--- config.mk ---
export PLATFORM = ihp-sg13g2
export DESIGN_NAME = hazard_stall_controller
export DESIGN_NICKNAME = d
export VERILOG_FILES = /design/src/rtl/hazard_stall_controller.sv
export SDC_FILE = /design/constraint.sdc
export NUM_CORES = 1
export LEC_CHECK = 0
export ABC_AREA = 1
export BUFFER_PORTS_ARGS = -buffer_cell sg13g2_buf_2
export CORE_MARGIN = 20
export CORE_UTILIZATION = 45
export DETAILED_ROUTE_END_ITERATION = 6
export PLACE_DENSITY = 0.82
export SKIP_LAST_GASP = 1
export SLEW_MARGIN = 30
export SYNTH_ARGS = -nofsm -noshare
export SYNTH_HDL_FRONTEND = slang
export SYNTH_SLANG_ARGS = --single-unit
--- constraint.sdc ---
create_clock -name clk -period 2.8 [get_ports clk]
set_input_delay 0.28 -clock clk [delete_from_list [all_inputs] [get_ports clk]]
set_output_delay 0.28 -clock clk [all_outputs]
set_load 0.05 [all_outputs]
--- src/rtl/hazard_stall_controller.sv ---
// Purpose : pipeline interlock sequencer (load-use bubble, data-memory wait freeze, mispredict squash).
// Latency : controls are combinational from state+inputs (same cycle); state/counters update on clk.
// Backpr. : data-memory wait freezes the whole pipe until dmem_ready; a wait past MEM_TIMEOUT locks in ERR.
//
// Ports:
//   clk, rst_n                  clock, asynchronous active-low reset
//   ID_rs1/ID_rs2/ID_uses_rs2   source registers of the instruction in ID
//   EX_MemRead/EX_RegWriteAddr  load flag and destination of the instruction in EX
//   MEM_MemAccess, dmem_ready   data-memory access present in MEM, and its completion
//   EX_mispredict               branch in EX resolved mispredicted
//   dmem_req                    data-memory request valid
//   pc_hold, *_hold             pipeline register / PC keeps its value
//   IF_ID_flush, *_bubble       pipeline register loads a NOP
//   mem_timeout                 sticky data-memory timeout flag
//   stall_cycles                saturating count of cycles with pc_hold asserted

module hazard_stall_controller #(
    parameter int unsigned MEM_TIMEOUT = 255,
    parameter int unsigned CNT_W       = 16
) (
    input  logic             clk,
    input  logic             rst_n,
    input  logic [4:0]       ID_rs1,
    input  logic [4:0]       ID_rs2,
    input  logic             ID_uses_rs2,
    input  logic             EX_MemRead,
    input  logic [4:0]       EX_RegWriteAddr,
    input  logic             MEM_MemAccess,
    input  logic             dmem_ready,
    input  logic             EX_mispredict,
    output logic             dmem_req,
    output logic             pc_hold,
    output logic             IF_ID_hold,
    output logic             IF_ID_flush,
    output logic             ID_EX_hold,
    output logic             ID_EX_bubble,
    output logic             EX_MEM_hold,
    output logic             MEM_WB_bubble,
    output logic             mem_timeout,
    output logic [CNT_W-1:0] stall_cycles
);

    // Wait counter must be able to hold MEM_TIMEOUT itself.
    localparam int unsigned              WCNT_W      = (MEM_TIMEOUT < 2) ? 1 : $clog2(MEM_TIMEOUT + 1);
    localparam logic [WCNT_W-1:0]        TIMEOUT_VAL = WCNT_W'(MEM_TIMEOUT);
    localparam logic [WCNT_W-1:0]        WCNT_ONE    = WCNT_W'(1);
    localparam logic [CNT_W-1:0]         CNT_MAX     = {CNT_W{1'b1}};
    localparam logic [CNT_W-1:0]         CNT_ONE     = CNT_W'(1);

    typedef enum logic [1:0] {
        ST_RUN      = 2'd0,
        ST_MEM_WAIT = 2'd1,
        ST_ERR      = 2'd2
    } state_t;

    state_t             r_state;
    logic [WCNT_W-1:0]  r_wait_cnt;
    logic               r_mem_timeout;
    logic [CNT_W-1:0]   r_stall_cycles;

    // Hazard detection
    logic w_mem_stall;
    logic w_rd_nz;
    logic w_rs1_hit;
    logic w_rs2_hit;
    logic w_load_use;

    assign w_mem_stall = MEM_MemAccess && !dmem_ready;
    // x0 is hard-wired zero, so a load targeting it never creates a dependency.
    assign w_rd_nz     = (EX_RegWriteAddr != 5'd0);
    assign w_rs1_hit   = (EX_RegWriteAddr == ID_rs1);
    assign w_rs2_hit   = ID_uses_rs2 && (EX_RegWriteAddr == ID_rs2);
    assign w_load_use  = EX_MemRead && w_rd_nz && (w_rs1_hit || w_rs2_hit);

    // Control class decode: freeze, squash or load-use stall (mutually exclusive).
    logic              w_freeze;
    logic              w_squash;
    logic              w_lu_stall;
    state_t            w_state_nxt;
    logic [WCNT_W-1:0] w_wait_nxt;
    logic              w_timeout_set;

    always_comb begin
        w_freeze      = 1'b0;
        w_squash      = 1'b0;
        w_lu_stall    = 1'b0;
        w_state_nxt   = r_state;
        w_wait_nxt    = r_wait_cnt;
        w_timeout_set = 1'b0;

        case (r_state)
            ST_RUN: begin
                if (w_mem_stall) begin
                    w_freeze    = 1'b1;
                    w_state_nxt = ST_MEM_WAIT;
                    w_wait_nxt  = WCNT_ONE;
                end else if (EX_mispredict) begin
                    // The ID instruction is squashed, so its load-use hazard is moot.
                    w_squash = 1'b1;
                end else if (w_load_use) begin
                    w_lu_stall = 1'b1;
                end
            end

            ST_MEM_WAIT: begin
                if (dmem_ready) begin
                    // Access completes: apply whatever EX/ID hazard was held during the wait.
                    w_state_nxt = ST_RUN;
                    w_wait_nxt  = '0;
                    if (EX_mispredict) begin
                        w_squash = 1'b1;
                    end else if (w_load_use) begin
                        w_lu_stall = 1'b1;
                    end
                end else begin
                    w_freeze = 1'b1;
                    if (r_wait_cnt == TIMEOUT_VAL) begin
                        w_state_nxt   = ST_ERR;
                        w_timeout_set = 1'b1;
                    end else begin
                        w_wait_nxt = r_wait_cnt + WCNT_ONE;
                    end
                end
            end

            ST_ERR: begin
                w_freeze = 1'b1;
            end

            default: begin
                // Unreachable encoding: park the pipe and lock up like a timeout.
                w_freeze    = 1'b1;
                w_state_nxt = ST_ERR;
            end
        endcase
    end

    // Ungated PC hold drives the stall counter; flops are in reset anyway while rst_n is low.
    logic w_pc_hold_raw;
    assign w_pc_hold_raw = w_freeze || w_lu_stall;

    // Outputs are forced low during reset so the combinational input paths
    // cannot hold the pipe while the controller itself is being reset.
    assign pc_hold       = rst_n && w_pc_hold_raw;
    assign IF_ID_hold    = rst_n && (w_freeze || w_lu_stall);
    assign IF_ID_flush   = rst_n && w_squash;
    assign ID_EX_hold    = rst_n && w_freeze;
    assign ID_EX_bubble  = rst_n && (w_squash || w_lu_stall);
    assign EX_MEM_hold   = rst_n && w_freeze;
    assign MEM_WB_bubble = rst_n && w_freeze;
    assign dmem_req      = rst_n && MEM_MemAccess && (r_state != ST_ERR);

    assign mem_timeout   = r_mem_timeout;
    assign stall_cycles  = r_stall_cycles;

    always_ff @(posedge clk or negedge rst_n) begin
        if (!rst_n) begin
            r_state        <= ST_RUN;
            r_wait_cnt     <= '0;
            r_mem_timeout  <= 1'b0;
            r_stall_cycles <= '0;
        end else begin
            r_state    <= w_state_nxt;
            r_wait_cnt <= w_wait_nxt;
            if (w_timeout_set) begin
                r_mem_timeout <= 1'b1;
            end
            if (w_pc_hold_raw && (r_stall_cycles != CNT_MAX)) begin
                r_stall_cycles <= r_stall_cycles + CNT_ONE;
            end
        end
    end

endmodule

==> results of run 1 <==
==> worst reg2reg max path, delay by kind of cell, from the launching register on <==
family,cells,stage delay [ns]
and+or+nand+nor,9,1.21
buffers and inverters,2,0.34
DFF,1,0.23
AOI/OAI and AO/OA,1,0.05
==> logic make-up after synthesis <==
family,count (synthesis),synth area share
buffers and inverters,36,0.0863
DFF,27,0.469
and+or+nand+nor,76,0.227
AOI/OAI and AO/OA,36,0.119
xor gates and xnor gates,19,0.0979
==> per-layer routing <==
| metal | track usage | wire [µm] | vias up |
|---|---|---|---|
| Metal5 | 0 | 0 | - |
| Metal1 | - | - | 749 |
| Metal2 | 0.148 | 3060 | 576 |
| Metal4 | 0 | 86 | 0 |
| Metal3 | 0.0744 | 1950 | 21 |
==> metrics by stage <==
| stage | total power [mW] | std cells | util | cell area, µm² | worst slack, ns |
|---|---|---|---|---|---|
| finish | 0.684 | 249 | 0.555 | 3300 | 0.841 |
| global route | 0.704 | 249 | 0.555 | 3300 | 0.628 |
| CTS | 0.689 | 249 | 0.555 | 3300 | 0.831 |
| detailed placement | 0.546 | 243 | 0.542 | 3220 | 0.833 |
| global placement | 0.545 | 243 | 0.542 | 3220 | 0.939 |
| floorplan | 0.524 | 194 | - | 2820 | 1.09 |
==> flip-flops by register name, summed over array words and instances, names as in the netlist <==
register,cells
stall_cycles,16
r_wait_cnt,8
r_state,2
mem_timeout,1
==> cell type report <==
cell class	count	area, µm²
Sequential cell	27	1320
Inverter	31	174
Multi-Input combinational cell	131	1250
Fill cell	348	2650
Timing Repair Buffer	54	475
Clock buffer	5	72.6
Clock inverter	1	5.44
==> power groups by stage <==
stage	clock, mW	combinational (mW)	sequential [mW]
4_1_cts	0.149	0.0413	0.498
3_3_place_gp	0	0.0404	0.505
3_5_place_dp	0	0.0412	0.505
6_report	0.144	0.0410	0.499
5_1_grt	0.162	0.0448	0.498
2_1_floorplan	0	0.0172	0.506
==> worst paths after layout <==
check,startpoint,to,slack (ns),cells past startpoint
max in group asynchronous,rst_n,r_wait_cnt[0],2.06,3
min in group asynchronous,rst_n,stall_cycles[1],0.32,1
hold reg to reg,r_wait_cnt[6],r_wait_cnt[6],0.29,2
setup reg to reg,stall_cycles[0],stall_cycles[1],0.84,12
setup / recovery,stall_cycles[0],stall_cycles[1],0.84,12
hold / removal,r_wait_cnt[6],r_wait_cnt[6],0.29,2
==> cell usage in the layout (no fill, tap or decap) <==
cell type,instances
nand2b_1,6
inv_1,31
buf_4,5
nand2_1,30
nand2_2,2
nor2_1,18
nor3_1,3
dfrbpq_1,27
a21oi_1,8
nand2b_2,1
buf_2,46
o21ai_1,25
buf_1,8
a221oi_1,1
a22oi_1,2
nand4_1,4
xnor2_1,16
nor2b_1,3
inv_4,1
nand3_1,6
nor3_2,3
xor2_1,3
==> reports/results.ini, run 1 <==
[logic_synthesis]
synth_area_um2 = 2820
syn_nets = 216
synthTopCellsByArea = dfrbpq_1 47%, xnor2_1 8.2%, o21ai_1 8.0%, nand2_1 7.7%, inv_1 5.8%
synthFlopType = dfrbpq_1
ys_ff_latch = 27
synth_top_area_share = 0.469
yosysTopAreaCell = dfrbpq_1
yosysWarnings = 1
ys_seq_area_frac = 0.469
ys_types = 21
syn_area_per_cell_um2 = 14.5
synth_commonest_cells = 30 x inv_1, 30 x nand2_1, 27 x dfrbpq_1
synth_cells = 194

[cells_and_area]
area_growth_syn_to_layout_pct = 17.2
final_nets = 272
antenna_cells = 0
drive_gt1_frac = 0.233

[pwr]
power_frac_seq = 0.729
pwr-share-clk = 0.211
peakVddDrop_mv = 2.24
p_int_mw = 0.582
p_switching_mw = 0.102
comb_power_share = 0.060
swShare = 0.149
leakage_nw = 179
pwr_density_cell_nw_per_um2 = 207

[detailed_routing]
drtIter0Drc = 57
vias = 1346
antenna_left = 0
wl_um = 5100
drt_first_pass_iters = 5
viasPerCell = 5.41
wire_per_inst_um = 20.5
drc = 0

[clocking]
htreeDepth = 2
clk_latency_ns = 0.19
cts_root_buf = buf_4
numClockSinks = 27
post_cts_resized = 0
postCtsHoldBufs = 0
clk_pin_slew_ns = 0.05
cts_setup_buffers = 0
cts_max_path_buffers = 2
numCtsBuffers = 5
cts_tree = built

[sta]
fmaxAchievable_ghz = 0.510
tightest_slew_ns = 0.301
setup_viol = 0
fin_skew_ns = 0.00410
period_minus_slack_ns = 1.96
hold_slack_ns = 0.293
slew_violations = 0
post-route-period-util = 0.700
hold_viol = 0
drv_fanout = 0
slew_headroom = 0.880
grt_setup_unrepaired = false
setup_tns_ns = 0

[placement]
gp_congestion = 0.481
numPortBuffers = 46
dp_hpwl_um = 4300

[global_route]
antenna_found_initial = 0
first_global_vias = 1346
grt_pass1_wl_um = 8300
grt_start_max_net_pins = 9
grt_usage = 0.0531
overflow = 0

[worst_setup_path]
cpMostUsedCell = nor3_2
end_kind = flop
path_cells = nand2_2 -> nor3_2 -> nand4_1 -> nor3_2 -> nand3_1 -> nor3_2 -> nand2b_2 -> nand2_2 -> buf_1 -> buf_1 -> nand2_1 -> o21ai_1
cpPeakStageDelay_ns = 0.23
critPathMaxFanout = 8
cp.arrival_ns = 2.02
startpoint_type = flop
critical-path-top-delay-family = simple AND/OR/NAND/NOR gates
critPathRequiredTime_ns = 2.86
crit_type = reg2reg
cpMaxStageDelayCell = dfrbpq_1
critPathBufInv = 2

[floorplan]
start_util = 0.473
ios = 47
num_rows = 20
nWellTaps = 0
fp.dieArea_um2 = 14200
die_h_um = 119
die_x_um = 119
core_area_um2 = 5950

[flow_run]
max-cap-violations = 0

[status]
status = finished clean

[hold_path]
hold_path_class = reg2reg

No activity file was read; power rests on OpenSTA's default activity.
==> run 2: changes to the inputs <==
--- a/config.mk
+++ b/config.mk
@@ -5,12 +5,12 @@
 export SDC_FILE = /design/constraint.sdc
 export NUM_CORES = 1
 export LEC_CHECK = 0
-export ABC_AREA = 1
+export ABC_AREA = 0
 export BUFFER_PORTS_ARGS = -buffer_cell sg13g2_buf_2
 export CORE_MARGIN = 20
 export CORE_UTILIZATION = 45
 export DETAILED_ROUTE_END_ITERATION = 6
-export PLACE_DENSITY = 0.82
+export PLACE_DENSITY = 0.83
 export SKIP_LAST_GASP = 1
 export SLEW_MARGIN = 30
 export SYNTH_ARGS = -nofsm -noshare
==> constraint.sdc (replaced) <==
create_clock -name clk -period 2.05 [get_ports clk]
set_input_delay 0.205 -clock clk [delete_from_list [all_inputs] [get_ports clk]]
set_output_delay 0.205 -clock clk [all_outputs]
set_load 0.05 [all_outputs]
==> run 2 against run 1 <==
Cell count decreased by 16%. Die area fell by 3.3%. Clock skew increased by 0.0024 ns. Worst setup slack worse by 0.31 ns. Sequential cell count stayed put. Highest routed layer unchanged. Clock power grew 37%. Cell area decreased by 4.7%. First-iteration DRC count down 8.8%. Register-to-register slack worse by 0.31 ns. Critical path depth down 5. Power increased by 89%. Worst hold slack got worse by 0.12 ns.
==> reports/results.ini, run 2 <==
[status]
status = finished clean

[cells_and_area]
area_growth_syn_to_layout_pct = 17.6
drive_gt1_frac = 0.255
n_fill_cell = 299
multi_input_area_um2 = 1250
largest_reg_flops = 16
antenna_cells = 0
regArea_um2 = 1320
mostFrequentLayoutCell = buf_2
final_nets = 231
final_cell_mix = 46 x buf_2, 27 x dfrbpq_1, 14 x xnor2_1

[logic_synthesis]
synth_top_area_share = 0.494
syn_nets = 179
ys_seq_area_frac = 0.494
yosysWarnings = 1
ys_types = 27
synthFlopType = dfrbpq_1
ys_ff_latch = 27
yosysTopAreaCell = dfrbpq_1
synth_commonest_cells = 27 x dfrbpq_1, 14 x xnor2_1, 12 x nand3_1, 12 x o21ai_1, 11 x nor2_1
synth_area_um2 = 2680
syn_area_per_cell_um2 = 17.0
synth_cells = 157
synthTopCellsByArea = dfrbpq_1 49%, xnor2_1 7.6%, xor2_1 5.4%, nand4_1 4.1%, nand3_1 4.1%
yosysMostFrequentCell = dfrbpq_1

[detailed_routing]
wl_um = 4890
wire_per_inst_um = 23.5
vias = 1231
drc = 0
drtIter0Drc = 52
viasPerCell = 5.92
antenna_left = 0
drt_first_pass_iters = 4

[sta]
drv_fanout = 0
tightest_slew_ns = 0.288
slew_violations = 0
post-route-period-util = 0.743
fmaxAchievable_ghz = 0.657
fin_skew_ns = 0.00648
grt_setup_unrepaired = false
period_minus_slack_ns = 1.52
setup_tns_ns = 0
hold_viol = 0
setup_viol = 0
slew_headroom = 0.885

[pwr]
comb_power_share = 0.201
pwr-share-clk = 0.152
swShare = 0.246
peakVddDrop_mv = 3.65
p_int_mw = 0.976
power_frac_seq = 0.647
pwr_density_cell_nw_per_um2 = 412
leakage_nw = 165
p_switching_mw = 0.319
total_power_mw = 1.30

[worst_setup_path]
r2r_start = stall_cycles[1]
critPathBufInv = 1
critPathRequiredTime_ns = 2.14
path_cells = and4_1 -> and2_1 -> and4_1 -> nand3_1 -> buf_1 -> a21o_1 -> and2_1
cpMaxStageDelayCell = dfrbpq_1
critPathMaxFanout = 8
critical-path-top-delay-family = simple AND/OR/NAND/NOR gates
crit_type = reg2reg
critPathLaunch = stall_cycles[1]
end_kind = flop
cpPeakStageDelay_ns = 0.24
startpoint_type = flop
cp.arrival_ns = 1.61

[floorplan]
ios = 47
core_area_um2 = 5520
nWellTaps = 0
die_x_um = 117
die_h_um = 117
num_rows = 19
fp.dieArea_um2 = 13700
start_util = 0.485

[placement]
numPortBuffers = 46
gp_congestion = 0.590
dp_hpwl_um = 4010

[hold_path]
hold_path_class = in2reg
hold_start = dmem_ready

[clocking]
htreeDepth = 2
cts_tree = built
numClockSinks = 27
numCtsBuffers = 5
postCtsHoldBufs = 0
cts_setup_buffers = 0
cts_max_path_buffers = 2
clk_pin_slew_ns = 0.05
post_cts_resized = 0
cts_root_buf = buf_4
clk_latency_ns = 0.19

[global_route]
first_global_vias = 1274
antenna_found_initial = 0
grt_pass1_wl_um = 7880
grt_start_max_net_pins = 9
grt_usage = 0.0519
overflow = 0

[flow_run]
max-cap-violations = 0

-- run 2: kinds of logic (layout without fill, tap and decap cells) --
logic type	count (synthesis)	after routing	synth area share
DFF	27	27	0.494
muxes	1	1	0.00678
and+or+nand+nor	70	70	0.251
AOI/OAI and AO/OA	22	22	0.0793
buffers and inverters	13	64	0.0386
xor gates and xnor gates	24	24	0.130
-- run 2: layout make-up --
type / instances / share of cell area
clock buffer: 5 / 0.0231
timing repair buffer: 53 / 0.149
multi-input combinational: 117 / 0.397
clock inverter: 1 / 0.00173
inverter: 5 / 0.00865
sequential: 27 / 0.420
-- run 2: power groups by stage --
stage,sequential (mW),combinational [mW],clock (mW)
5_1_grt,0.845,0.277,0.219
3_3_place_gp,0.846,0.259,0
3_5_place_dp,0.850,0.262,0
4_1_cts,0.840,0.263,0.203
2_1_floorplan,0.928,0.0859,0
6_report,0.838,0.260,0.197
-- run 2: metal layers --
layer,global-route usage,wire [µm],part of all wire,up-vias
Metal4,0,118,0.024,0
Metal3,0.0825,2280,0.47,21
Metal2,0.131,2500,0.51,540
Metal1,-,-,-,670
Metal5,0,0,0,-
-- run 2: worst register-to-register path, stage by stage (launching register included) --
cell,delay [ns]
dfrbpq_1,0.24
and4_1,0.20
and2_1,0.14
and4_1,0.19
nand3_1,0.23
buf_1,0.20
a21o_1,0.14
and2_1,0.07
-- run 2: worst paths after layout --
check / endpoint / slack (ns) / depth (start not counted)
max in group asynchronous: stall_cycles[7] / 1.12 / 4
max: stall_cycles[0] / 0.53 / 7
min: r_state[0] / 0.18 / 2
min in group asynchronous: r_state[1] / 0.20 / 1
min reg2reg: stall_cycles[4] / 0.29 / 1
max reg2reg: stall_cycles[0] / 0.53 / 7
-- run 2: stage by stage --
step / setup slack, ns / cells / hold slack (ns) / util / area (µm²)
after global placement: 0.571 / 202 / 0.280 / 0.556 / 3070
after floorplan: 0.441 / 157 / 0.266 / - / 2680
after detailed placement: 0.534 / 202 / 0.287 / 0.556 / 3070
after CTS: 0.524 / 208 / 0.165 / 0.570 / 3150
final: 0.528 / 208 / 0.175 / 0.570 / 3150
after global routing: 0.397 / 208 / 0.174 / 0.570 / 3150
